This design was run with modified .lib files in place of the original ASAP7 PDK's. Gate delays, capacitances and power were changed (see the excerpt below), so these are not the results of the original ASAP7. The PDK's .lef, .gds and wire RC files are unchanged.

[config.mk]
export PLATFORM = asap7
export DESIGN_NAME = muldiv_unit
export DESIGN_NICKNAME = d
export VERILOG_FILES = /design/src/rtl/muldiv_pkg.sv /design/src/rtl/muldiv_signfix.sv /design/src/rtl/muldiv_unit.sv
export SDC_FILE = /design/constraint.sdc
export NUM_CORES = 1
export LEC_CHECK = 0
export BUFFER_PORTS_ARGS = -buffer_cell BUFx2_ASAP7_75t_R
export CAP_MARGIN = 20
export CORE_MARGIN = 1
export CORE_UTILIZATION = 40
export CORNER = TC
export DETAILED_ROUTE_END_ITERATION = 6
export GPL_ROUTABILITY_DRIVEN = 0
export GPL_TIMING_DRIVEN = 0
export PLACE_DENSITY = 0.59
export SETUP_SLACK_MARGIN = 5.0
export SLEW_MARGIN = 20
export SYNTH_ARGS = -nofsm -noshare
export SYNTH_HDL_FRONTEND = slang
export SYNTH_SLANG_ARGS = --single-unit
export TC_NLDM_LIB_FILES = /design/modified/asap7sc7p5t_AO_RVT_TT_nldm_211120.lib /design/modified/asap7sc7p5t_INVBUF_RVT_TT_nldm_220122.lib /design/modified/asap7sc7p5t_OA_RVT_TT_nldm_211120.lib /design/modified/asap7sc7p5t_SIMPLE_RVT_TT_nldm_211120.lib /design/modified/asap7sc7p5t_SEQ_RVT_TT_nldm_220123.lib
export TNS_END_PERCENT = 1
[constraint.sdc]
# times in ps, capacitances in fF
create_clock -name clk -period 410 [get_ports clk]
set_clock_uncertainty 15 [all_clocks]
set_input_delay 20.5 -clock clk [delete_from_list [all_inputs] [get_ports clk]]
set_output_delay 20.5 -clock clk [all_outputs]
set_load 1 [all_outputs]
[src/rtl/muldiv_pkg.sv]
`default_nettype none
// ============================================================================
// Module   : muldiv_pkg
// Purpose  : Shared constants and helpers for the iterative RV32M
//            multiply/divide unit: funct3 opcodes, FSM state encoding and
//            operand signedness decode.
// Revision : 1.0 - initial release
// ============================================================================
package muldiv_pkg;

  // M-extension funct3 opcodes
  localparam logic [2:0] F3_MUL    = 3'b000;
  localparam logic [2:0] F3_MULH   = 3'b001;
  localparam logic [2:0] F3_MULHSU = 3'b010;
  localparam logic [2:0] F3_MULHU  = 3'b011;
  localparam logic [2:0] F3_DIV    = 3'b100;
  localparam logic [2:0] F3_DIVU   = 3'b101;
  localparam logic [2:0] F3_REM    = 3'b110;
  localparam logic [2:0] F3_REMU   = 3'b111;

  // FSM state encoding
  localparam logic [1:0] ST_IDLE = 2'd0;
  localparam logic [1:0] ST_PREP = 2'd1;
  localparam logic [1:0] ST_CALC = 2'd2;
  localparam logic [1:0] ST_DONE = 2'd3;

  // rs1 is interpreted as two's complement
  function automatic logic is_signed_a(input logic [2:0] f3);
    return (f3 == F3_MUL) || (f3 == F3_MULH) || (f3 == F3_MULHSU) ||
           (f3 == F3_DIV) || (f3 == F3_REM);
  endfunction

  // rs2 is interpreted as two's complement
  function automatic logic is_signed_b(input logic [2:0] f3);
    return (f3 == F3_MUL) || (f3 == F3_MULH) ||
           (f3 == F3_DIV) || (f3 == F3_REM);
  endfunction

endpackage
`default_nettype wire

[src/rtl/muldiv_signfix.sv]
`default_nettype none
// ============================================================================
// Module   : muldiv_signfix
// Purpose  : Combinational conditional negation plus half-word select.
//            Wide mode negates the whole 2*XLEN value (product fixup);
//            split mode negates each XLEN half on its own (operand
//            magnitudes, quotient/remainder fixup).
// Ports    : i_val    - {hi, lo} input value
//            i_split  - 1: halves negated independently, 0: whole value
//            i_neg_hi - negate high half (split mode)
//            i_neg_lo - negate low half (split) / whole value (wide)
//            i_sel_hi - o_word takes the high half when set
//            o_full   - full 2*XLEN result after negation
//            o_word   - selected XLEN half of o_full
// Revision : 1.0 - initial release
// ============================================================================
module muldiv_signfix #(
  parameter int XLEN = 32
) (
  input  logic [2*XLEN-1:0] i_val,
  input  logic              i_split,
  input  logic              i_neg_hi,
  input  logic              i_neg_lo,
  input  logic              i_sel_hi,
  output logic [2*XLEN-1:0] o_full,
  output logic [XLEN-1:0]   o_word
);

  logic [2*XLEN-1:0] w_wide;
  logic [XLEN-1:0]   w_hi;
  logic [XLEN-1:0]   w_lo;

  assign w_wide = i_neg_lo ? -i_val : i_val;
  assign w_hi   = i_neg_hi ? -i_val[2*XLEN-1:XLEN] : i_val[2*XLEN-1:XLEN];
  assign w_lo   = i_neg_lo ? -i_val[XLEN-1:0]      : i_val[XLEN-1:0];

  assign o_full = i_split ? {w_hi, w_lo} : w_wide;
  assign o_word = i_sel_hi ? o_full[2*XLEN-1:XLEN] : o_full[XLEN-1:0];

endmodule
`default_nettype wire

[src/rtl/muldiv_unit.sv]
`default_nettype none
// ============================================================================
// Module   : muldiv_unit
// Purpose  : Iterative RV32M multiply/divide unit. One radix-2 step per
//            cycle; busy stays high from the sampling of start until the
//            cycle after done so the core can stall.
// Ports    : clk, rst       - clock, synchronous active-high reset
//            start          - request, sampled only in IDLE
//            funct3         - M-extension opcode
//            op_a, op_b     - rs1 / rs2 values
//            busy           - high in any state other than IDLE
//            done           - one-cycle pulse, result valid in this cycle
//            result         - result, held until the next completion
// Revision : 1.0 - initial release
// ============================================================================
module muldiv_unit
  import muldiv_pkg::*;
#(
  parameter int XLEN  = 32,
  parameter int CNT_W = $clog2(XLEN) + 1
) (
  input  logic            clk,
  input  logic            rst,
  input  logic            start,
  input  logic [2:0]      funct3,
  input  logic [XLEN-1:0] op_a,
  input  logic [XLEN-1:0] op_b,
  output logic            busy,
  output logic            done,
  output logic [XLEN-1:0] result
);

  logic [1:0]        r_state;
  logic [1:0]        w_next;
  logic [2:0]        r_f3;
  logic [XLEN-1:0]   r_a;
  logic [XLEN-1:0]   r_b;
  logic              r_neg;
  logic [2*XLEN-1:0] r_prod;
  logic [XLEN-1:0]   r_quot;
  logic [XLEN:0]     r_rem;
  logic [XLEN-1:0]   r_opb;
  logic [CNT_W-1:0]  r_cnt;
  logic [XLEN-1:0]   r_result;

  logic              w_is_div;
  logic              w_is_rem;
  logic              w_div_zero;
  logic              w_div_ovf;
  logic              w_fast;
  logic              w_sa_neg;
  logic              w_sb_neg;
  logic [2*XLEN-1:0] w_abs;
  logic [XLEN-1:0]   w_abs_sel_unused;
  logic [XLEN:0]     w_mul_sum;
  logic [XLEN+1:0]   w_rem_sh;
  logic [XLEN+1:0]   w_rem_sub;
  logic              w_q_bit;
  logic [2*XLEN-1:0] w_fix_in;
  logic [2*XLEN-1:0] w_fix_full_unused;
  logic [XLEN-1:0]   w_fix_word;

  // --------------------------------------------------------------------------
  // Decode of the latched operation
  // --------------------------------------------------------------------------
  assign w_is_div   = r_f3[2];
  assign w_is_rem   = r_f3[2] & r_f3[1];
  assign w_div_zero = (r_b == '0);
  // Signed most-negative / -1 (DIV and REM only: funct3[0] clear)
  assign w_div_ovf  = w_is_div & ~r_f3[0] &
                      (r_a == {1'b1, {(XLEN-1){1'b0}}}) & (r_b == '1);
  assign w_fast     = w_is_div & (w_div_zero | w_div_ovf);
  assign w_sa_neg   = is_signed_a(r_f3) & r_a[XLEN-1];
  assign w_sb_neg   = is_signed_b(r_f3) & r_b[XLEN-1];

  // Operand magnitudes: {|a|, |b|}
  muldiv_signfix #(.XLEN(XLEN)) u_abs (
    .i_val    ({r_a, r_b}),
    .i_split  (1'b1),
    .i_neg_hi (w_sa_neg),
    .i_neg_lo (w_sb_neg),
    .i_sel_hi (1'b0),
    .o_full   (w_abs),
    .o_word   (w_abs_sel_unused)
  );

  // Shift-add step: r_prod low half holds the remaining multiplier bits
  assign w_mul_sum = {1'b0, r_prod[2*XLEN-1:XLEN]} +
                     {1'b0, (r_prod[0] ? r_opb : {XLEN{1'b0}})};

  // Restoring step: the dividend is shifted out of r_quot MSB-first while
  // quotient bits shift in at the bottom. Extra top bit of the subtraction
  // is the borrow.
  assign w_rem_sh  = {r_rem, r_quot[XLEN-1]};
  assign w_rem_sub = w_rem_sh - {2'b00, r_opb};
  assign w_q_bit   = ~w_rem_sub[XLEN+1];

  // Result fixup. Divide results go through split mode so only the
  // selected quotient or remainder half is negated.
  assign w_fix_in = w_is_div ? {r_rem[XLEN-1:0], r_quot} : r_prod;

  muldiv_signfix #(.XLEN(XLEN)) u_fix (
    .i_val    (w_fix_in),
    .i_split  (w_is_div),
    .i_neg_hi (r_neg),
    .i_neg_lo (r_neg),
    .i_sel_hi (w_is_div ? w_is_rem : (r_f3 != F3_MUL)),
    .o_full   (w_fix_full_unused),
    .o_word   (w_fix_word)
  );

  // --------------------------------------------------------------------------
  // FSM: state register
  // --------------------------------------------------------------------------
  always_ff @(posedge clk) begin
    if (rst) begin
      r_state <= ST_IDLE;
    end else begin
      r_state <= w_next;
    end
  end

  // FSM: next state
  always_comb begin
    w_next = r_state;
    case (r_state)
      ST_IDLE: if (start) w_next = ST_PREP;
      ST_PREP: w_next = w_fast ? ST_DONE : ST_CALC;
      ST_CALC: if (r_cnt == CNT_W'(XLEN - 1)) w_next = ST_DONE;
      ST_DONE: w_next = ST_IDLE;
      default: w_next = ST_IDLE;
    endcase
  end

  // FSM: outputs. The fixed-up value is forwarded during DONE so done and
  // a valid result coincide; r_result captures it for the hold period.
  always_comb begin
    busy   = (r_state != ST_IDLE);
    done   = (r_state == ST_DONE);
    result = (r_state == ST_DONE) ? w_fix_word : r_result;
  end

  // --------------------------------------------------------------------------
  // Datapath
  // --------------------------------------------------------------------------
  always_ff @(posedge clk) begin
    if (rst) begin
      r_f3     <= '0;
      r_a      <= '0;
      r_b      <= '0;
      r_neg    <= 1'b0;
      r_prod   <= '0;
      r_quot   <= '0;
      r_rem    <= '0;
      r_opb    <= '0;
      r_cnt    <= '0;
      r_result <= '0;
    end else begin
      case (r_state)
        ST_IDLE: begin
          if (start) begin
            r_f3 <= funct3;
            r_a  <= op_a;
            r_b  <= op_b;
          end
        end
        ST_PREP: begin
          r_cnt  <= '0;
          r_prod <= {{XLEN{1'b0}}, w_abs[2*XLEN-1:XLEN]};
          r_quot <= w_abs[2*XLEN-1:XLEN];
          r_rem  <= '0;
          r_opb  <= w_abs[XLEN-1:0];
          r_neg  <= w_is_rem ? w_sa_neg : (w_sa_neg ^ w_sb_neg);
          // Fast paths preload the final answer with no sign fixup
          if (w_fast) begin
            r_neg  <= 1'b0;
            r_quot <= w_div_zero ? {XLEN{1'b1}} : r_a;
            r_rem  <= w_div_zero ? {1'b0, r_a} : '0;
          end
        end
        ST_CALC: begin
          r_cnt <= r_cnt + CNT_W'(1);
          if (w_is_div) begin
            r_rem  <= w_q_bit ? w_rem_sub[XLEN:0] : w_rem_sh[XLEN:0];
            r_quot <= {r_quot[XLEN-2:0], w_q_bit};
          end else begin
            r_prod <= {w_mul_sum, r_prod[XLEN-1:1]};
          end
        end
        ST_DONE: begin
          r_result <= w_fix_word;
        end
        default: ;
      endcase
    end
  end

endmodule
`default_nettype wire
[asap7_excerpts/config.mk]
# Some lines of asap7/config.mk
# A value set with ?= is a default, which the design's own settings replace.
export DONT_USE_CELLS          = *x1p*_ASAP7* *xp*_ASAP7*
export DONT_USE_CELLS          += SDF* ICG*
export PLACE_DENSITY ?= 0.60
export MIN_ROUTING_LAYER       ?= M2
export MIN_CLK_ROUTING_LAYER   ?= M4
export MAX_ROUTING_LAYER       ?= M7
[asap7_excerpts/tech.lef]
# Some lines of asap7/lef/asap7_tech_1x_201209.lef
LAYER M1
  TYPE ROUTING ;
  DIRECTION VERTICAL ;
  PITCH 0.036 ;
  WIDTH 0.018 ;
END M1
LAYER M2
  TYPE ROUTING ;
  DIRECTION HORIZONTAL ;
  WIDTH 0.018 ;
  PITCH 0.045 0.036 ;
END M2
LAYER M3
  TYPE ROUTING ;
  DIRECTION VERTICAL ;
  PITCH 0.036 ;
  WIDTH 0.018 ;
END M3
LAYER M4
  TYPE ROUTING ;
  DIRECTION HORIZONTAL ;
  PITCH 0.048 ;
  WIDTH 0.024 ;
END M4
LAYER M5
  TYPE ROUTING ;
  DIRECTION VERTICAL ;
  PITCH 0.048 ;
  WIDTH 0.024 ;
END M5
LAYER M6
  TYPE ROUTING ;
  DIRECTION HORIZONTAL ;
  PITCH 0.064 ;
  WIDTH 0.032 ;
END M6
LAYER M7
  TYPE ROUTING ;
  DIRECTION VERTICAL ;
  PITCH 0.064 ;
  WIDTH 0.032 ;
  TYPE ROUTING ;
  DIRECTION VERTICAL ;
END M7
# Some lines of asap7/lef/asap7sc7p5t_28_R_1x_220121a.lef
SITE asap7sc7p5t
  CLASS CORE ;
  SIZE 0.054 BY 0.270 ;
END asap7sc7p5t
[asap7_excerpts/setRC.tcl]
# Some lines of asap7/setRC.tcl
# kohm/um and fF/um, for estimates until the routed wires are extracted.
set_layer_rc -layer M2 -resistance 4.62311E-02 -capacitance 1.84542E-01
set_layer_rc -layer M3 -resistance 3.63251E-02 -capacitance 1.53955E-01
set_layer_rc -layer M4 -resistance 2.03083E-02 -capacitance 1.89434E-01
set_layer_rc -layer M5 -resistance 1.93005E-02 -capacitance 1.71593E-01
set_layer_rc -layer M6 -resistance 1.18619E-02 -capacitance 1.76146E-01
set_layer_rc -layer M7 -resistance 1.25311E-02 -capacitance 1.47030E-01
set_wire_rc -signal -resistance 3.23151E-02 -capacitance 1.73323E-01
set_wire_rc -clock -resistance 5.13971E-02 -capacitance 1.44549E-01
[asap7_excerpts/modified/cells.lib]
/* Modified .lib (not the original ASAP7 values) */
/* An excerpt, not the whole library; the values are the modified ones that the flow read. It holds,
   for a selection of cell families, the type with the most instances after synthesis (run 1). It
   also covers part of the worst setup path after synthesis (run 1). Some of that path's arcs have
   their delay table, with only the index points near the path's slews and loads. Of an arc's
   conditions, only those that set its delay on the path are kept. The other tables are samples, cut
   to their first index points. Units and nominal conditions, the same in each file, are given once.
   Other cells, attributes and tables are omitted. */
/* /design/modified/asap7sc7p5t_AO_RVT_TT_nldm_211120.lib (modified) */
library (asap7sc7p5t_AO_RVT_TT_nldm_211120) {
  delay_model : table_lookup;
  capacitive_load_unit (1,ff);
  leakage_power_unit : "1pW";
  time_unit : "1ps";
  voltage_unit : "1V";
  nom_voltage : 0.7;
  lu_table_template (delay_template_7x7_x1) {
    variable_1 : input_net_transition;
    variable_2 : total_output_net_capacitance;
  }
  power_lut_template (power_template_7x7_x1) {
    variable_1 : input_transition_time;
    variable_2 : total_output_net_capacitance;
  }
  cell (AO21x1_ASAP7_75t_R) {
    area : 0.08748;
    leakage_power () {
      value : 197.773;
    }
    pin (Y) {
      direction : output;
      function : "(A1 * A2) + (B)";
      internal_power () {
        related_pin : "B";
        when : "(!A1 * !A2)";
        rise_power (power_template_7x7_x1) {
          index_1 ("5, 10, 20");
          index_2 ("0.72, 1.44");
          values ( \
            "0.0646861, 0.0672806", \
            "0.0620237, 0.0644717", \
            "0.059415, 0.0614782" \
          );
        }
      }
    }
    pin (A1) {
      direction : input;
      capacitance : 0.550465;
    }
    pin (A2) {
      direction : input;
      capacitance : 0.56432;
    }
    pin (B) {
      direction : input;
      capacitance : 0.56503;
    }
  }
  cell (AO221x1_ASAP7_75t_R) {
    area : 0.1458;
    pin (Y) {
      direction : output;
      function : "(A1 * A2) + (B1 * B2) + (C)";
      timing () {
        related_pin : "B1";
        timing_sense : positive_unate;
        timing_type : combinational;
        when : "(A1 * !A2 * B2 * !C)";
        cell_rise (delay_template_7x7_x1) {
          index_1 ("10, 20, 40");
          index_2 ("0.72, 1.44");
          values ( \
            "12.4842, 14.3942", \
            "14.1097, 16.0124", \
            "16.9777, 18.9174" \
          );
        }
      }
    }
    pin (A1) {
      direction : input;
      capacitance : 0.467191;
    }
    pin (A2) {
      direction : input;
      capacitance : 0.43323;
    }
    pin (B1) {
      direction : input;
      capacitance : 0.512658;
    }
    pin (B2) {
      direction : input;
      capacitance : 0.480104;
    }
    pin (C) {
      direction : input;
      capacitance : 0.476841;
    }
  }
}
/* /design/modified/asap7sc7p5t_INVBUF_RVT_TT_nldm_220122.lib (modified) */
library (asap7sc7p5t_INVBUF_RVT_TT_nldm_211120) {
  lu_table_template (delay_template_7x7_x1) {
    variable_1 : input_net_transition;
    variable_2 : total_output_net_capacitance;
  }
  cell (BUFx2_ASAP7_75t_R) {
    area : 0.0729;
    leakage_power () {
      value : 242.838;
    }
    pin (Y) {
      direction : output;
      function : "A";
    }
    pin (A) {
      direction : input;
      capacitance : 0.486194;
    }
  }
  cell (BUFx3_ASAP7_75t_R) {
    area : 0.08748;
    pin (Y) {
      direction : output;
      function : "A";
      timing () {
        related_pin : "A";
        timing_sense : positive_unate;
        timing_type : combinational;
        cell_fall (delay_template_7x7_x1) {
          index_1 ("20, 40");
          index_2 ("5.76, 11.52");
          values ( \
            "18.462, 22.7542", \
            "22.7158, 27.1361" \
          );
        }
      }
    }
    pin (A) {
      direction : input;
      capacitance : 0.572927;
    }
  }
  cell (INVx1_ASAP7_75t_R) {
    area : 0.04374;
    leakage_power () {
      value : 81.8541;
    }
    pin (Y) {
      direction : output;
      function : "!A";
      timing () {
        related_pin : "A";
        timing_sense : negative_unate;
        timing_type : combinational;
        cell_fall (delay_template_7x7_x1) {
          index_1 ("10, 20, 40");
          index_2 ("1.44, 2.88");
          values ( \
            "8.22928, 12.0178", \
            "10.8332, 14.9054", \
            "14.4363, 19.9124" \
          );
        }
      }
    }
    pin (A) {
      direction : input;
      capacitance : 0.706718;
    }
  }
}
/* /design/modified/asap7sc7p5t_OA_RVT_TT_nldm_211120.lib (modified) */
library (asap7sc7p5t_OA_RVT_TT_nldm_211120) {
  lu_table_template (delay_template_7x7_x1) {
    variable_1 : input_net_transition;
    variable_2 : total_output_net_capacitance;
  }
  cell (OA211x2_ASAP7_75t_R) {
    area : 0.11664;
    leakage_power () {
      value : 172.706;
    }
    pin (Y) {
      direction : output;
      function : "(A1 * B * C) + (A2 * B * C)";
    }
    pin (A1) {
      direction : input;
      capacitance : 0.492973;
    }
    pin (A2) {
      direction : input;
      capacitance : 0.522077;
    }
    pin (B) {
      direction : input;
      capacitance : 0.39775;
    }
    pin (C) {
      direction : input;
      capacitance : 0.408499;
    }
  }
  cell (OA21x2_ASAP7_75t_R) {
    area : 0.10206;
    pin (Y) {
      direction : output;
      function : "(A1 * B) + (A2 * B)";
      timing () {
        related_pin : "A1";
        timing_sense : positive_unate;
        timing_type : combinational;
        cell_rise (delay_template_7x7_x1) {
          index_1 ("5, 10");
          index_2 ("1.44, 2.88, 5.76");
          values ( \
            "13.6727, 16.0633, 20.2125", \
            "14.6585, 17.0475, 21.1916" \
          );
        }
      }
    }
    pin (A1) {
      direction : input;
      capacitance : 0.560231;
    }
    pin (A2) {
      direction : input;
      capacitance : 0.59074;
    }
    pin (B) {
      direction : input;
      capacitance : 0.578381;
    }
  }
}
/* /design/modified/asap7sc7p5t_SIMPLE_RVT_TT_nldm_211120.lib (modified) */
library (asap7sc7p5t_SIMPLE_RVT_TT_nldm_211120) {
  lu_table_template (delay_template_7x7_x1) {
    variable_1 : input_net_transition;
    variable_2 : total_output_net_capacitance;
  }
  power_lut_template (power_template_7x7_x1) {
    variable_1 : input_transition_time;
    variable_2 : total_output_net_capacitance;
  }
  cell (AND2x2_ASAP7_75t_R) {
    area : 0.08748;
    leakage_power () {
      value : 199.215;
    }
    pin (Y) {
      direction : output;
      function : "(A * B)";
      timing () {
        related_pin : "A";
        timing_sense : positive_unate;
        timing_type : combinational;
        cell_rise (delay_template_7x7_x1) {
          index_1 ("5, 10, 20");
          index_2 ("1.44, 2.88");
          values ( \
            "12.1654, 14.4087", \
            "12.9237, 15.1602", \
            "14.369, 16.6017" \
          );
        }
      }
    }
    pin (A) {
      direction : input;
      capacitance : 0.492993;
    }
    pin (B) {
      direction : input;
      capacitance : 0.536848;
    }
  }
  cell (FAx1_ASAP7_75t_R) {
    area : 0.20412;
    pin (CON) {
      direction : output;
      function : "(!A * !B) + (!A * !CI) + (!B * !CI)";
      timing () {
        related_pin : "B";
        timing_sense : negative_unate;
        timing_type : combinational;
        when : "(!A * CI)";
        cell_rise (delay_template_7x7_x1) {
          index_1 ("10, 20, 40");
          index_2 ("0.72, 1.44, 2.88");
          values ( \
            "12.5584, 15.8827, 22.3925", \
            "14.3476, 17.7032, 24.2168", \
            "17.8962, 21.3117, 27.8262" \
          );
        }
      }
    }
    pin (SN) {
      direction : output;
      function : "(A * B * !CI) + (A * !B * CI) + (!A * B * CI) + (!A * !B * !CI)";
    }
    pin (A) {
      direction : input;
      capacitance : 2.37505;
    }
    pin (B) {
      direction : input;
      capacitance : 2.59572;
    }
    pin (CI) {
      direction : input;
      capacitance : 1.9428;
    }
  }
  cell (MAJx2_ASAP7_75t_R) {
    area : 0.13122;
    leakage_power () {
      value : 318.558;
    }
    pin (Y) {
      direction : output;
      function : "(A * B) + (A * C) + (B * C)";
    }
    pin (A) {
      direction : input;
      capacitance : 0.776903;
    }
    pin (B) {
      direction : input;
      capacitance : 1.46602;
    }
    pin (C) {
      direction : input;
      capacitance : 1.24671;
    }
  }
  cell (NAND2x1_ASAP7_75t_R) {
    area : 0.08748;
    leakage_power () {
      value : 105.833;
    }
    pin (Y) {
      direction : output;
      function : "(!A) + (!B)";
      timing () {
        related_pin : "A";
        timing_sense : negative_unate;
        timing_type : combinational;
        cell_rise (delay_template_7x7_x1) {
          index_1 ("5, 10, 20");
          index_2 ("0.72, 1.44, 2.88");
          values ( \
            "6.53757, 8.40502, 12.0474", \
            "7.61827, 9.54702, 13.1772", \
            "9.92294, 11.8153, 15.4905" \
          );
        }
      }
    }
    pin (A) {
      direction : input;
      capacitance : 1.109;
    }
    pin (B) {
      direction : input;
      capacitance : 1.10917;
    }
  }
  cell (NOR2x1_ASAP7_75t_R) {
    area : 0.08748;
    leakage_power () {
      value : 144.431;
    }
    pin (Y) {
      direction : output;
      function : "(!A * !B)";
      timing () {
        related_pin : "A";
        timing_sense : negative_unate;
        timing_type : combinational;
        cell_rise (delay_template_7x7_x1) {
          index_1 ("5, 10");
          index_2 ("0.72, 1.44, 2.88");
          values ( \
            "8.07165, 10.5117, 15.3186", \
            "9.37932, 11.8386, 16.6705" \
          );
        }
      }
    }
    pin (A) {
      direction : input;
      capacitance : 0.901224;
    }
    pin (B) {
      direction : input;
      capacitance : 0.915462;
    }
  }
  cell (OR3x1_ASAP7_75t_R) {
    area : 0.08748;
    leakage_power () {
      value : 118.544;
    }
    pin (Y) {
      direction : output;
      function : "(A) + (B) + (C)";
    }
    pin (A) {
      direction : input;
      capacitance : 0.508698;
    }
    pin (B) {
      direction : input;
      capacitance : 0.475633;
    }
    pin (C) {
      direction : input;
      capacitance : 0.475879;
    }
  }
  cell (OR4x1_ASAP7_75t_R) {
    area : 0.10206;
    pin (Y) {
      direction : output;
      function : "(A) + (B) + (C) + (D)";
      timing () {
        related_pin : "D";
        timing_sense : positive_unate;
        timing_type : combinational;
        cell_fall (delay_template_7x7_x1) {
          index_1 ("10, 20, 40");
          index_2 ("0.72, 1.44, 2.88");
          values ( \
            "29.0171, 32.142, 37.2223", \
            "30.4527, 33.5936, 38.6735", \
            "33.0801, 36.2119, 41.266" \
          );
        }
      }
    }
    pin (A) {
      direction : input;
      capacitance : 0.51271;
    }
    pin (B) {
      direction : input;
      capacitance : 0.474595;
    }
    pin (C) {
      direction : input;
      capacitance : 0.471088;
    }
    pin (D) {
      direction : input;
      capacitance : 0.48782;
    }
  }
  cell (XNOR2x2_ASAP7_75t_R) {
    area : 0.16038;
    leakage_power () {
      value : 264.921;
    }
    pin (Y) {
      direction : output;
      function : "(A * B) + (!A * !B)";
      timing () {
        related_pin : "B";
        timing_sense : negative_unate;
        timing_type : combinational;
        when : "!A";
        cell_fall (delay_template_7x7_x1) {
          index_1 ("5, 10, 20");
          index_2 ("1.44, 2.88");
          values ( \
            "33.7882, 37.406", \
            "35.257, 38.8413", \
            "37.8558, 41.4642" \
          );
        }
      }
      internal_power () {
        related_pin : "B";
        when : "!A";
        rise_power (power_template_7x7_x1) {
          index_1 ("5, 10, 20");
          index_2 ("1.44, 2.88");
          values ( \
            "0.318299, 0.323394", \
            "0.315726, 0.320609", \
            "0.311936, 0.31682" \
          );
        }
      }
    }
    pin (A) {
      direction : input;
      capacitance : 1.0991;
    }
    pin (B) {
      direction : input;
      capacitance : 1.06259;
    }
  }
}
/* /design/modified/asap7sc7p5t_SEQ_RVT_TT_nldm_220123.lib (modified) */
library (asap7sc7p5t_SEQ_RVT_TT_nldm_220123) {
  lu_table_template (delay_template_7x7) {
    variable_1 : input_net_transition;
    variable_2 : total_output_net_capacitance;
  }
  power_lut_template (passive_power_template_7x1) {
    variable_1 : input_transition_time;
  }
  cell (DFFHQNx1_ASAP7_75t_R) {
    area : 0.2916;
    leakage_power () {
      value : 280.279;
    }
    pin (QN) {
      direction : output;
      function : "IQN";
      timing () {
        related_pin : "CLK";
        timing_sense : non_unate;
        timing_type : rising_edge;
        cell_fall (delay_template_7x7) {
          index_1 ("5, 10, 20");
          index_2 ("2.88, 5.76");
          values ( \
            "41.2614, 49.9598", \
            "42.4782, 51.1769", \
            "44.768, 53.4689" \
          );
        }
      }
    }
    pin (CLK) {
      direction : input;
      capacitance : 0.41302;
      internal_power () {
        when : "(!D * !QN)";
        fall_power (passive_power_template_7x1) {
          index_1 ("5, 10, 20");
          values ( \
            "0.482023, 0.47914, 0.474185" \
          );
        }
      }
    }
    pin (D) {
      direction : input;
      capacitance : 0.486175;
    }
    ff (IQN,IQNN) {
      clocked_on : "CLK";
      next_state : "!D";
    }
  }
}
The following results are with the modified .lib, not the original.
## Word level (Yosys, flattened, before mapping)

Index checks and enable logic that the tools add are counted.

- Add/sub/neg operators: 8
- Equality and inequality tests: 14
- Mux-type cells: 29
- Bitwise gates (word level): 11
- Reductions and logical operators: 16

Operators by type and width:

| operator | number |
|---|---|
| two-way mux 32 bit | 12 |
| two-way mux 64 bit | 4 |
| negation 32 bit | 4 |
| one-hot mux 64 bit (2 select lines) | 1 |
| two-way mux 33 bit | 2 |
| one-hot mux 33 bit (2 select lines) | 1 |
| equality test 32 bit, second input constant | 2 |
| negation 64 bit | 1 |
| one-hot mux 32 bit (2 select lines) | 1 |
| subtractor 34 x 32 -> 34 bit | 1 |
| adder 32 x 32 -> 33 bit | 1 |
| logical NOT 32 bit | 1 |
| one-hot mux 6 bit (2 select lines) | 1 |
| != test 2 bit, second input constant | 4 |
| one-hot mux 2 bit (4 select lines) | 1 |
| AND reduction 2 bit | 4 |
| bitwise AND 1 bit | 7 |
| adder 6 x 1 -> 6 bit, second input constant | 1 |
| equality test 3 bit, second input constant | 2 |
| equality test 6 x 5 -> 1 bit, second input constant | 1 |
| logical OR 1 bit | 6 |
| equality test 2 bit, second input constant | 2 |
| two-way mux 1 bit | 4 |
| two-way mux 2 bit | 2 |
| other kinds (10) | 12 |

- Register bits: 269
- Output and inout port bits: 34

## Logic depth before layout (Yosys ltp)

Gate-level depths: netlist (run 1).

- Word-level depth: 9
- Mapped depth: 20
- Depth with buffers taken out: 13

## Modules after synthesis

A second synthesis (run 1) with hierarchy kept.

- Cell total of the unflattened synthesis: 3,022
- Area, all modules: 361.526 um^2

By module, submodules not included:

| module | times used | cells each | area an instance (um^2) |
|---|---|---|---|
| muldiv_unit | 1 | 2,232 | 275.300 |
| muldiv_signfix | 2 | 395 | 43.113 |

## Worst setup path after synthesis (run 1)

Ideal clock, no wire load.

- Kind: flip-flop to flip-flop
- Start: register r_prod[0]
- End: register r_prod[61]
- Arrival: 400.0 ps
- Slack: -19.4 ps
- Cell stages (with the launch flop): 21
- Period minus slack after synthesis: 429.4 ps
- Path through: DFFHQNx1 BUFx3 BUFx2 BUFx2 BUFx2 BUFx2 BUFx2 OR3x1 BUFx2 FAx1 INVx1 OR4x1 OA21x2 AOI21x1 OA21x2 OAI21x1 OAI21x1 AO221x1 AO221x1 XNOR2x2 OAI22x1

- Longest elaborated chain between the ends: 4

RTL lines:

| element | line | source |
|---|---|---|
| start, declared | muldiv_unit.sv:39 | `logic [2*XLEN-1:0] r_prod;` |
| start signal, assigned | muldiv_unit.sv:169 | `r_prod <= {{XLEN{1'b0}}, w_abs[2*XLEN-1:XLEN]};` |
| start signal, assigned | muldiv_unit.sv:187 | `r_prod <= {w_mul_sum, r_prod[XLEN-1:1]};` |
| two-way mux 32 bit | muldiv_unit.sv:89 | `{1'b0, (r_prod[0] ? r_opb : {XLEN{1'b0}})};` |
| adder 32 x 32 -> 33 bit | muldiv_unit.sv:88 | `assign w_mul_sum = {1'b0, r_prod[2*XLEN-1:XLEN]} +` |
| two-way mux 64 bit | muldiv_unit.sv:183 | `if (w_is_div) begin` |
| one-hot mux 64 bit (2 select lines) | muldiv_unit.sv:159 | `case (r_state)` |

No other way between the ends. The select of a mux whose other input is x is not followed.
A chain may end at the register's enable or synchronous reset.

## Worst setup path in the final report (run 1)

- Start: register r_f3[2]
- End: output port result[31]

- Longest elaborated chain between the ends: 6
- Elaborated cells between the ends (all ways): 13

RTL lines:

| element | line | source |
|---|---|---|
| start, declared | muldiv_unit.sv:35 | `logic [2:0] r_f3;` |
| start signal, assigned | muldiv_unit.sv:162 | `r_f3 <= funct3;` |
| two-way mux 64 bit | muldiv_unit.sv:100 | `assign w_fix_in = w_is_div ? {r_rem[XLEN-1:0], r_quot} : r_prod;` |
| negation 64 bit (tied with other cells) | muldiv_signfix.sv:33 | `assign w_wide = i_neg_lo ? -i_val : i_val;` |
| two-way mux 64 bit (tied with other cells) | muldiv_signfix.sv:33 |  |
| two-way mux 64 bit | muldiv_signfix.sv:37 | `assign o_full = i_split ? {w_hi, w_lo} : w_wide;` |
| two-way mux 32 bit * | muldiv_signfix.sv:38 | `assign o_word = i_sel_hi ? o_full[2*XLEN-1:XLEN] : o_full[XLEN-1:0];` |
| two-way mux 32 bit * | -- |  |
| end, declared | muldiv_unit.sv:30 | `output logic [XLEN-1:0] result` |

Every way passes the cells marked *; elsewhere a longest branch is shown, timed or not.

## The excerpt's cells in the synthesized netlist (run 1)

Cells by type:

| cell | number | area (um^2) |
|---|---|---|
| AO21x1 | 377 | 32.980 |
| DFFHQNx1 | 269 | 78.440 |
| AND2x2 | 262 | 22.920 |
| BUFx2 | 235 | 17.132 |
| XNOR2x2 | 160 | 25.661 |
| OA211x2 | 157 | 18.312 |
| INVx1 | 150 | 6.561 |
| NAND2x1 | 147 | 12.860 |
| OA21x2 | 127 | 12.962 |
| NOR2x1 | 86 | 7.523 |
| OR3x1 | 72 | 6.299 |
| MAJx2 | 34 | 4.461 |
| OR4x1 | 21 | 2.143 |
| AO221x1 | 20 | 2.916 |
| BUFx3 | 15 | 1.312 |
| FAx1 | 2 | 0.408 |
| types not in the excerpt (36) | 629 | 77.070 |
| all cells | 2,763 | 329.960 |

## Worst setup path after synthesis (run 1), arc by arc

Ideal clock, no wire load.

- Kind: flip-flop to flip-flop
- Launch clock arrival: 0.0 ps

Arc by arc:

| cell | pins | edges | input slew (ps) | output load (fF) | arc delay (ps) | arrival at the output (ps) |
|---|---|---|---|---|---|---|
| DFFHQNx1 | CLK->QN | rise->fall | 0.0 | 3.53 | 42.0 | 42.0 |
| BUFx3 | A->Y | fall->fall | 27.3 | 7.25 | 21.1 | 63.2 |
| BUFx2 | A->Y | fall->fall | 13.9 | 6.88 | 21.0 | 84.1 |
| BUFx2 | A->Y | fall->fall | 18.0 | 6.64 | 21.7 | 105.8 |
| BUFx2 | A->Y | fall->fall | 17.6 | 6.24 | 21.1 | 126.9 |
| BUFx2 | A->Y | fall->fall | 16.7 | 8.11 | 23.0 | 149.8 |
| BUFx2 | A->Y | fall->fall | 20.7 | 6.98 | 22.7 | 172.5 |
| OR3x1 | C->Y | fall->fall | 18.3 | 0.49 | 22.8 | 195.3 |
| BUFx2 | A->Y | fall->fall | 8.2 | 3.14 | 15.2 | 210.6 |
| FAx1 | B->CON | fall->rise | 10.0 | 1.77 | 17.4 | 227.9 |
| INVx1 | A->Y | rise->fall | 30.2 | 2.08 | 14.8 | 242.7 |
| OR4x1 | D->Y | fall->fall | 16.8 | 0.57 | 29.3 | 272.1 |
| OA21x2 | B->Y | fall->fall | 10.0 | 1.49 | 12.2 | 284.3 |
| AOI21x1 | A2->Y | fall->rise | 7.5 | 1.42 | 7.0 | 291.3 |
| OA21x2 | A1->Y | rise->rise | 10.0 | 1.41 | 14.6 | 305.9 |
| OAI21x1 | A2->Y | rise->fall | 7.9 | 2.12 | 8.3 | 314.1 |
| OAI21x1 | A2->Y | fall->rise | 12.0 | 2.09 | 11.5 | 325.6 |
| AO221x1 | B2->Y | rise->rise | 16.9 | 2.66 | 17.7 | 343.3 |
| AO221x1 | B1->Y | rise->rise | 15.1 | 1.06 | 14.2 | 357.6 |
| XNOR2x2 | B->Y | rise->fall | 8.4 | 1.12 | 34.0 | 391.5 |
| OAI22x1 | B2->Y | fall->rise | 10.8 | 0.49 | 8.4 | 400.0 |

- Arrival: 400.0 ps
- Data required time: 380.6 ps
- Slack: -19.4 ps

The following results are with the modified .lib, not the original.
==> results of run 1 <==
## synthesized netlist by cell type (61+ instances only)
cell type / count
DFFHQNx1: 269
NOR2x1: 86
OA211x2: 157
OR3x1: 72
AND2x2: 262
NAND2x1: 147
OAI21x1: 67
BUFx2: 235
AND3x1: 130
AO21x1: 377
XOR2x2: 61
XNOR2x2: 160
OA21x2: 127
INVx1: 150
## power groups by stage
stage / registers (mW) / logic (mW) / clock network [mW]
floorplan: 0.774 / 0.872 / 0
global placement: 0.790 / 1.05 / 0
detailed placement: 0.790 / 1.05 / 0
finish: 0.778 / 1.13 / 0.601
CTS: 0.777 / 1.10 / 0.601
global route: 0.779 / 1.16 / 0.625
## critical path: cells and delay by family (launching register included)
kind            cells  cell delay (ps)
compound gates      4               65
buf+inv             5               65
simple gates        4               96
flops               1               35
xor+xnor            1               32
## final timing paths
path | start | to | slack [ps] | cells past startpoint
hold / removal | funct3[1] | r_f3[1]$_SDFFE_PP0P_ | 8 | 6
hold reg to reg | r_rem[32]$_SDFFE_PP0P_ | r_rem[32]$_SDFFE_PP0P_ | 21 | 1
setup reg to reg | r_prod[0]$_SDFFE_PP0P_ | r_prod[61]$_SDFFE_PP0P_ | 31 | 17
setup / recovery | r_f3[2]$_SDFFE_PP0P_ | result[31] | 11 | 14
## routing by layer
metal,track usage [%],wire length [µm],vias to the layer above,part of all wire [%]
M1,-,-,10429,-
M3,27.2,5150,2118,48
M4,3.64,1210,180,11
M6,0,1,4,0.0093
M5,1.72,214,8,2.0
M7,0,1,-,0.0093
M2,32.0,4230,15955,39
## stage by stage
stage          hold WS, ps  cells  power (mW)  setup TNS [ps]  worst slack [ps]
2_1_floorplan         17.0   2763        1.65               0              6.10
3_3_place_gp          19.9   3132        1.84            -300             -44.1
3_5_place_dp          20.6   3132        1.84            -285             -41.9
4_1_cts               2.76   3438        2.48               0              2.19
5_1_grt               6.41   3440        2.56               0              2.87
6_report              8.40   3440        2.50               0              11.1
## what timing repair did
| item | 4_1_cts | 5_1_grt |
|---|---|---|
| setup endpoints to repair | 14 | 15 |
| pin swaps | 0 | 1 |
| resized for setup | 2 | 10 |
| hold buffers | 273 | 0 |
| hold endpoints to repair | 76 | 0 |
| setup buffers | 1 | 3 |
## area by class of cell
class,count,area [µm²],area share (%)
multi-input combinational,2085,225,60.4
sequential,269,78.4,21.0
timing repair buffer,380,27.8,7.44
buffer,253,19.5,5.23
tap,266,7.76,2.08
inverter,153,6.75,1.81
clock buffer,23,6.25,1.68
clock inverter,11,1.08,0.289
## logic make-up (layout without fill, tap and decap cells)
group / count (synthesis) / after routing
adder cells (fa/ha/maj): 37 / 37
AO/OA/AOI/OAI: 946 / 946
XOR/XNOR: 247 / 247
flip-flops: 269 / 269
AND/OR/NAND/NOR: 855 / 855
buffers and inverters: 409 / 820
## sequential cells by signal (all words and copies together), names as in the netlist
name / count
r_rem: 33
r_quot: 32
r_neg: 1
r_b: 32
r_prod: 64
r_a: 32
r_result: 32
r_cnt: 6
r_state: 2
r_opb: 32
r_f3: 3
==> reports/results.ini, run 1 <==
[synthesis]
synth_area_leaders=DFFHQNx1, AO21x1, XNOR2x2
ys_ff_latch=269
ys_seq_area_share_pct=23.8
synth_warnings=1
async_reset_ff_share_pct=0
synth_comb_area_leader=compound AO/OA/AOI/OAI gates
synth_fp_nets=2835
synth.avg_cell_area_um2=0.119
synth_cell_type_count=52
synthXorXnorAreaFrac_pct=12.1
yosysTopAreaCell=DFFHQNx1
synth-simple-area-share_pct=23.6
ys.flop_type=DFFHQNx1
syn_inst=2763
syn_area_um2=330
synth_top_cell_area_share_pct=23.8
synth-compound-area-share_pct=31.1
yosys.area_share.adder_pct=1.52

[cells_and_area]
syn2layout_area_growth_pct=13.0
layout_commonest_cell=BUFx2
drive_gt1_share_pct=49.2
fillers=4089
fin_area_um2=373
nets=3233
fin_util_pct=45.4
antennaDiodeCount=0
mostFrequentLayoutCells=BUFx2, AO21x1, DFFHQNx1

[routing]
dr.pass1.iters=6
vias=28694
via_per_inst=8.34
drt_wl_total_mm=10.8
ant_nets=0
drc=0
drt_iter0_markers=679
wl_per_cell_um=3.14

[grt]
grt_max_degree=29
grt_pass1_vias=24724
grt_overflow_total=0
grt_pass1_wl_mm=15.3
grtUsageTotal_pct=13.3

[sta]
finalSetupViolations=0
grt_setup_unrepaired=true
finalCritPeriodShare_pct=97.3
worstMarginPinSlew_ps=80.3
min_period_ps=399
fmax_ghz=2.51
relSlewSlack_pct=74.9
hold_viol_final=0
final_max_slew_viol_count=0

[worst_setup_path]
critical_path_class=reg2out
critPathLaunchType=flip-flop
slowest_delay_ps=35
critPathCaptureType=output pin
path_max_fanout=10
cp.required_ps=375
worstPathCellList=BUFx4f -> INVx2 -> BUFx4f -> AO21x1 -> AND5x2 -> AND3x1 -> AND3x1 -> AND4x1 -> AO221x1 -> OA21x2 -> XNOR2x2 -> AO221x1 -> INVx1 -> BUFx2
arrival_ps=363
slowest_stage=DFFHQNx1

[cts]
cts_tree=done
numCtsBuffers=19
clock-sinks=269
cts_max_level=1
clockBufferDepth=3
clock_latency_ps=60
path_clk_slew_ps=13
root_buffer=BUFx8

[pwr]
p_sw_share_pct=40.1
intPower_mw=1.50
switchingPower_mw=1.00
pwr-share-comb_pct=44.9
vdd_drop_max_mv=3.09
clockPowerShare_pct=24.0
power.leakage_nw=498
p_seq_share_pct=31.1
p_per_area_nw_per_um2=6710

[outcome]
outcome=finished, final reports clean

[run]
cap_viol_max_count=0

[placement]
hpwl_mm=8.56
port_buffers=103
placed_area_um2=345

[floorplan]
die_h_um=30.7
boundaryPins=104
die-area_um2=944
die_x_um=30.7
initial_core_util_pct=40.2
core_area_um2=821
rows=106

[min_path]
hold_path_class=in2reg

No activity file was read; power rests on OpenSTA's default activity.
==> run 2, diff against run 1 <==
Settings changed: REMOVE_ABC_BUFFERS set to 1.
The following results are with the modified .lib, not the original.
==> reports/results.ini, run 2 (synthesis results as in run 1) <==
[worst_setup_path]
path_max_fanout=35  ; was 10
critPathCaptureType=flip-flop  ; was output pin
cp_top_family=simple AND/OR/NAND/NOR gates  ; unchanged
cp.required_ps=445  ; was 375 ps
critical_path_class=reg2reg  ; was reg2out
worstPathCellList=INVx3 -> OR3x1 -> NAND2x2 -> BUFx12 -> BUFx12f -> OAI21x1 -> AO21x1 -> OA211x2  ; was BUFx4f -> INVx2 -> BUFx4f -> AO21x1 -> AND5x2 -> AND3x1 -> AND3x1 -> AND4x1 -> AO221x1 -> OA21x2 -> XNOR2x2 -> AO221x1 -> INVx1 -> BUFx2
slowest_stage=OR3x1  ; was DFFHQNx1
r2r_end=r_rem[11]$_SDFFE_PP0P_  ; was r_prod[61]$_SDFFE_PP0P_
path_buf_inv=3  ; was 5
rr_worst_depth=8  ; was 17
arrival_ps=442  ; was 363 ps
r2r_setup_slack_ps=3  ; was 31 ps
slowest_delay_ps=80  ; was 35 ps
r2r_start=r_state[0]$_SDFFE_PP0P_  ; was r_prod[0]$_SDFFE_PP0P_
critPathLaunchType=flip-flop  ; unchanged

[sta]
hold_viol_final=3  ; was 0
fin_ws_ps=3.00  ; was 11.1 ps
finalCritPeriodShare_pct=99.3  ; was 97.3%
finalSetupViolations=0  ; unchanged
whs_ps=-0.304  ; was 8.40 ps
min_period_ps=407  ; was 399 ps
fmax_ghz=2.46  ; was 2.51 GHz
grt_setup_unrepaired=true  ; unchanged
relSlewSlack_pct=34.2  ; was 74.9%
final_max_slew_viol_count=0  ; unchanged
worstMarginPinSlew_ps=211  ; was 80.3 ps

[cells_and_area]
fin_util_pct=44.6  ; was 45.4%
largest_reg_flops=64  ; unchanged
mostFrequentLayoutCells=BUFx2, AO21x1, DFFHQNx1  ; unchanged
antennaDiodeCount=0  ; unchanged
drive_gt1_share_pct=46.8  ; was 49.2%
layout_commonest_cell=BUFx2  ; unchanged
nets=3037  ; was 3,233
fin_cells=3244  ; was 3,440
regMostFlops=r_prod  ; unchanged
largestRegisters=r_prod: 64 flops, r_rem: 33 flops  ; unchanged
syn2layout_area_growth_pct=11.0  ; was 13.0%

[cts]
cts_max_level=1  ; unchanged
clock_latency_ps=62  ; was 60 ps
clockBufferDepth=3  ; unchanged
clock-sinks=269  ; unchanged
cts_tree=done  ; unchanged
path_clk_slew_ps=14  ; was 13 ps
numCtsBuffers=19  ; unchanged
root_buffer=BUFx8  ; unchanged

[routing]
dr.pass1.iters=6  ; unchanged
drt_wl_total_mm=9.63  ; was 10.8 mm
drt_iter0_markers=759  ; was 679
wl_per_cell_um=2.97  ; was 3.14 µm
via_per_inst=8.44  ; was 8.34
drc=0  ; unchanged
vias=27379  ; was 28,694
ant_nets=0  ; unchanged

[pwr]
switchingPower_uw=989  ; was 1.00 mW
clockPowerShare_pct=24.6  ; was 24.0%
power.leakage_nw=490  ; was 498 nW
total_power_mw=2.49  ; was 2.50 mW
p_seq_share_pct=33.2  ; was 31.1%
p_sw_share_pct=39.8  ; was 40.1%
intPower_mw=1.50  ; about the same
vdd_drop_max_mv=3.98  ; was 3.09 mV
pwr-share-comb_pct=42.1  ; was 44.9%
p_per_area_nw_per_um2=6800  ; was 6710 nW/µm²

[floorplan]
die_x_um=30.7  ; unchanged
initial_core_util_pct=40.2  ; unchanged
rows=106  ; unchanged
core_area_um2=821  ; unchanged
boundaryPins=104  ; unchanged
die-area_um2=944  ; unchanged
die_h_um=30.7  ; unchanged

[grt]
grt_max_degree=78  ; was 29
grt_pass1_wl_mm=13.9  ; was 15.3 mm
grt_pass1_vias=23744  ; was 24,724
grtUsageTotal_pct=11.8  ; was 13.3%
grt_overflow_total=0  ; unchanged

[placement]
hpwl_mm=6.82  ; was 8.56 mm
pre_cts_ws_ps=-86.1  ; was -41.9 ps
port_buffers=103  ; unchanged
dp_cells=2903  ; was 3,132

[min_path]
hold_path_class=in2reg  ; unchanged
hold_path_depth=5  ; was 6
holdPathEnd=r_rem[8]$_SDFFE_PP0P_  ; was r_f3[1]$_SDFFE_PP0P_
hold_start=rst  ; was funct3[1]

[run]
cap_viol_max_count=0  ; unchanged

[outcome]
outcome=complete, but fails checks  ; was finished, final reports clean
violations=negative hold slack

## run 2: metrics by stage
step                instance area [µm²]  TNS, ps
floorplan                           311   -32640
global placement                    326  -106928
detailed placement                  333    -3789
CTS                                 363        0
global route                        366        0
finish                              366        0
## run 2: timing repair
action | in CTS | in global routing
hold endpoints to repair | 68 | 18
endpoints found under the setup margin | 138 | 32
setup buffers | 15 | 12
resized for setup | 38 | 9
cloned | 2 | 3
pin swaps | 5 | 10
hold buffers | 271 | 2
## run 2: routing by layer
metal	routed length (µm)	global-route usage, %
M7	0	0
M6	7	0
M5	141	1.05
M2	3790	29.5
M3	4530	23.4
M4	1160	3.10
## run 2: worst reg2reg max path, stage delays in order, from the launching register on
cell	delay [ps]
DFFHQNx2	79
INVx3	55
OR3x1	91
NAND2x2	53
BUFx12	29
BUFx12f	16
OAI21x1	22
AO21x1	15
OA211x2	21
## run 2: worst max path at each step
stage / start / endpoint / slack [ps] / cells past startpoint
after floorplan: r_f3[2]$_SDFFE_PP0P_ / r_prod[1]$_SDFFE_PP0P_ / -350 / 6
after global placement: r_f3[2]$_SDFFE_PP0P_ / r_prod[3]$_SDFFE_PP0P_ / -644 / 6
after detailed placement: r_state[1]$_SDFFE_PP0P_ / r_rem[18]$_SDFFE_PP0P_ / -86 / 7
after CTS: r_f3[2]$_SDFFE_PP0P_ / result[31] / 0.9 / 15
after global routing: r_f3[2]$_SDFFE_PP0P_ / result[22] / 0.02 / 13
final: r_state[0]$_SDFFE_PP0P_ / r_rem[11]$_SDFFE_PP0P_ / 3 / 8
## run 2: layout make-up
class	instances	area (µm²)
timing repair inverter	1	0.117
fill	4112	454
multi-input combinational	2085	226
inverter	153	7.03
tap	266	7.76
clock inverter	10	1.15
sequential	269	78.5
clock buffer	24	6.33
timing repair buffer	436	38.9
## run 2: power by group through the flow
stage / Clock (mW) / Combinational (mW) / Sequential, mW
finish: 0.613 / 1.05 / 0.827
global route: 0.639 / 1.09 / 0.830
CTS: 0.616 / 1.02 / 0.827
detailed placement: 0 / 0.949 / 0.842
global placement: 0 / 0.922 / 0.849
floorplan: 0 / 0.770 / 0.824
==> run 3, diff against run 2 <==
Settings changed: PLACE_DENSITY 0.59 to 0.6.
Clock period 410 ps to 490 ps, I/O delays scaled along.
The following results are with the modified .lib, not the original.
==> reports/results.ini, run 3 (synthesis results as in run 1) <==
[outcome]
outcome=finished, final reports clean  ; was complete, but fails checks

[routing]
vias=26784  ; was 27,379
dr.pass1.iters=4  ; was 6
wl_per_cell_um=2.93  ; was 2.97 µm
via_per_inst=8.41  ; was 8.44
ant_nets=0  ; unchanged
drt_wl_total_mm=9.33  ; was 9.63 mm
drc=0  ; unchanged
drt_iter0_markers=644  ; was 759

[cts]
clock-sinks=269  ; unchanged
cts_tree=done  ; unchanged
clock_latency_ps=60  ; was 62 ps
path_clk_slew_ps=10  ; was 14 ps
root_buffer=BUFx8  ; unchanged
numCtsBuffers=19  ; unchanged
cts_max_level=1  ; unchanged
clockBufferDepth=3  ; unchanged

[min_path]
hold_start=rst  ; unchanged
hold_path_class=in2reg  ; unchanged
hold_path_depth=4  ; was 5
holdPathEnd=r_prod[41]$_SDFFE_PP0P_  ; was r_rem[8]$_SDFFE_PP0P_

[run]
cap_viol_max_count=0  ; unchanged

[sta]
final_max_slew_viol_count=0  ; unchanged
worstMarginPinSlew_ps=210  ; was 211 ps
hold_viol_final=0  ; was 3
finalSetupViolations=0  ; unchanged
grt_setup_unrepaired=false  ; was true
min_period_ps=481
fmax_ghz=2.08
finalCritPeriodShare_pct=98.2
relSlewSlack_pct=34.3  ; was 34.2%

[floorplan]
die_h_um=30.7  ; unchanged
core_area_um2=821  ; unchanged
die-area_um2=944  ; unchanged
boundaryPins=104  ; unchanged
die_x_um=30.7  ; unchanged
rows=106  ; unchanged
initial_core_util_pct=40.2  ; unchanged

[worst_setup_path]
arrival_ps=442  ; about the same
critPathLaunchType=flip-flop  ; unchanged
r2r_start=r_state[0]$_SDFFE_PP0P_  ; unchanged
path_max_fanout=51  ; was 35
r2r_setup_slack_ps=20  ; was 3 ps
cp.required_ps=451  ; was 445 ps
critical_path_class=reg2out  ; was reg2reg
rr_worst_depth=8  ; unchanged
r2r_end=r_rem[11]$_SDFFE_PP0P_  ; unchanged
critPathCaptureType=output pin  ; was flip-flop

[cells_and_area]
regMostFlops=r_prod  ; unchanged
mostFrequentLayoutCells=AO21x1, BUFx2, DFFHQNx1  ; was BUFx2, AO21x1, DFFHQNx1
nets=2979  ; was 3,037
multiInputGateArea_um2=225  ; was 226 µm²
largest_reg_flops=64  ; unchanged
syn2layout_area_growth_pct=8.91  ; was 11.0%
antennaDiodeCount=0  ; unchanged
fillers=4034  ; was 4,112
seqCellArea_um2=78.5  ; about the same
layout_commonest_cell=AO21x1  ; was BUFx2
largestRegisters=r_prod: 64 flops, r_rem: 33 flops  ; unchanged
fin_area_um2=359  ; was 366 µm²
drive_gt1_share_pct=45.0  ; was 46.8%
fin_util_pct=43.8  ; was 44.6%

[placement]
hpwl_mm=6.81  ; was 6.82 mm
port_buffers=103  ; unchanged
placed_area_um2=333  ; about the same

[grt]
grt_pass1_wl_mm=13.7  ; was 13.9 mm
grt_pass1_vias=23678  ; was 23,744
grtUsageTotal_pct=11.6  ; was 11.8%
grt_overflow_total=0  ; unchanged
grt_max_degree=74  ; was 78

[pwr]
vdd_drop_max_mv=2.60  ; was 3.98 mV
p_per_area_nw_per_um2=5650  ; was 6800 nW/µm²
power.leakage_nw=473  ; was 490 nW

==> run 3: how the worst max path moves through the flow <==
stage / cells past startpoint / end / start
floorplan: 6 / r_prod[1]$_SDFFE_PP0P_ / r_f3[2]$_SDFFE_PP0P_
global placement: 6 / r_prod[3]$_SDFFE_PP0P_ / r_f3[2]$_SDFFE_PP0P_
detailed placement: 7 / r_rem[18]$_SDFFE_PP0P_ / r_state[1]$_SDFFE_PP0P_
CTS: 13 / result[22] / r_f3[2]$_SDFFE_PP0P_
global route: 14 / result[31] / r_f3[2]$_SDFFE_PP0P_
finish: 13 / result[22] / r_f3[2]$_SDFFE_PP0P_
==> run 3: cell type report <==
cell class	count	share of cell area [%]
timing repair buffer	378	9.34
multi-input combinational	2085	62.7
inverter	153	1.94
clock buffer	22	1.64
timing repair inverter	1	0.0325
clock inverter	11	0.308
tap	266	2.16
sequential	269	21.8
==> run 3: where the power goes <==
group          total [mW]  switching, mW  internal [mW]
Clock               0.489          0.246          0.243
Sequential          0.693         0.0906          0.602
Combinational       0.849          0.474          0.375
==> run 3: repair_timing <==
item / CTS / global route
endpoints found under the hold margin: 68 / 5
endpoints found under the setup margin: 30 / 25
setup buffers: 0 / 2
resized for setup: 2 / 13
hold buffers: 242 / 2
gates cloned: 0 / 1
==> run 3: per-stage QoR <==
| stage | TNS [ps] | std cells | hold WS [ps] | setup slack (ps) | power (mW) |
|---|---|---|---|---|---|
| floorplan | -18002 | 2507 | 4.55 | -270 | 1.33 |
| global placement | -85761 | 2876 | 19.6 | -568 | 1.48 |
| detailed placement | 0 | 2903 | 19.7 | 7.71 | 1.50 |
| CTS | 0 | 3178 | 1.09 | 8.51 | 2.02 |
| global route | 0 | 3185 | 0.119 | 6.72 | 2.09 |
| finish | 0 | 3185 | 0.606 | 8.70 | 2.03 |
==> run 3: metal layers <==
metal	global-route usage [%]	vias to the layer above	wire, µm
M7	0	-	0
M6	0	0	1
M5	1.09	4	135
M4	3.03	112	1070
M3	23.3	1812	4420
M2	28.5	14936	3710
M1	-	9920	-
==> run 3: critical path, stage by stage, from the launching register on <==
cell,delay [ps]
DFFHQNx2,47
BUFx16f,18
INVx13,16
BUFx16f,15
AO21x1,20
AND5x2,34
AND4x2,36
AND5x1,27
OA21x2,19
OA21x2,16
XNOR2x2,35
AO21x1,15
OAI21x1,7
BUFx2,14
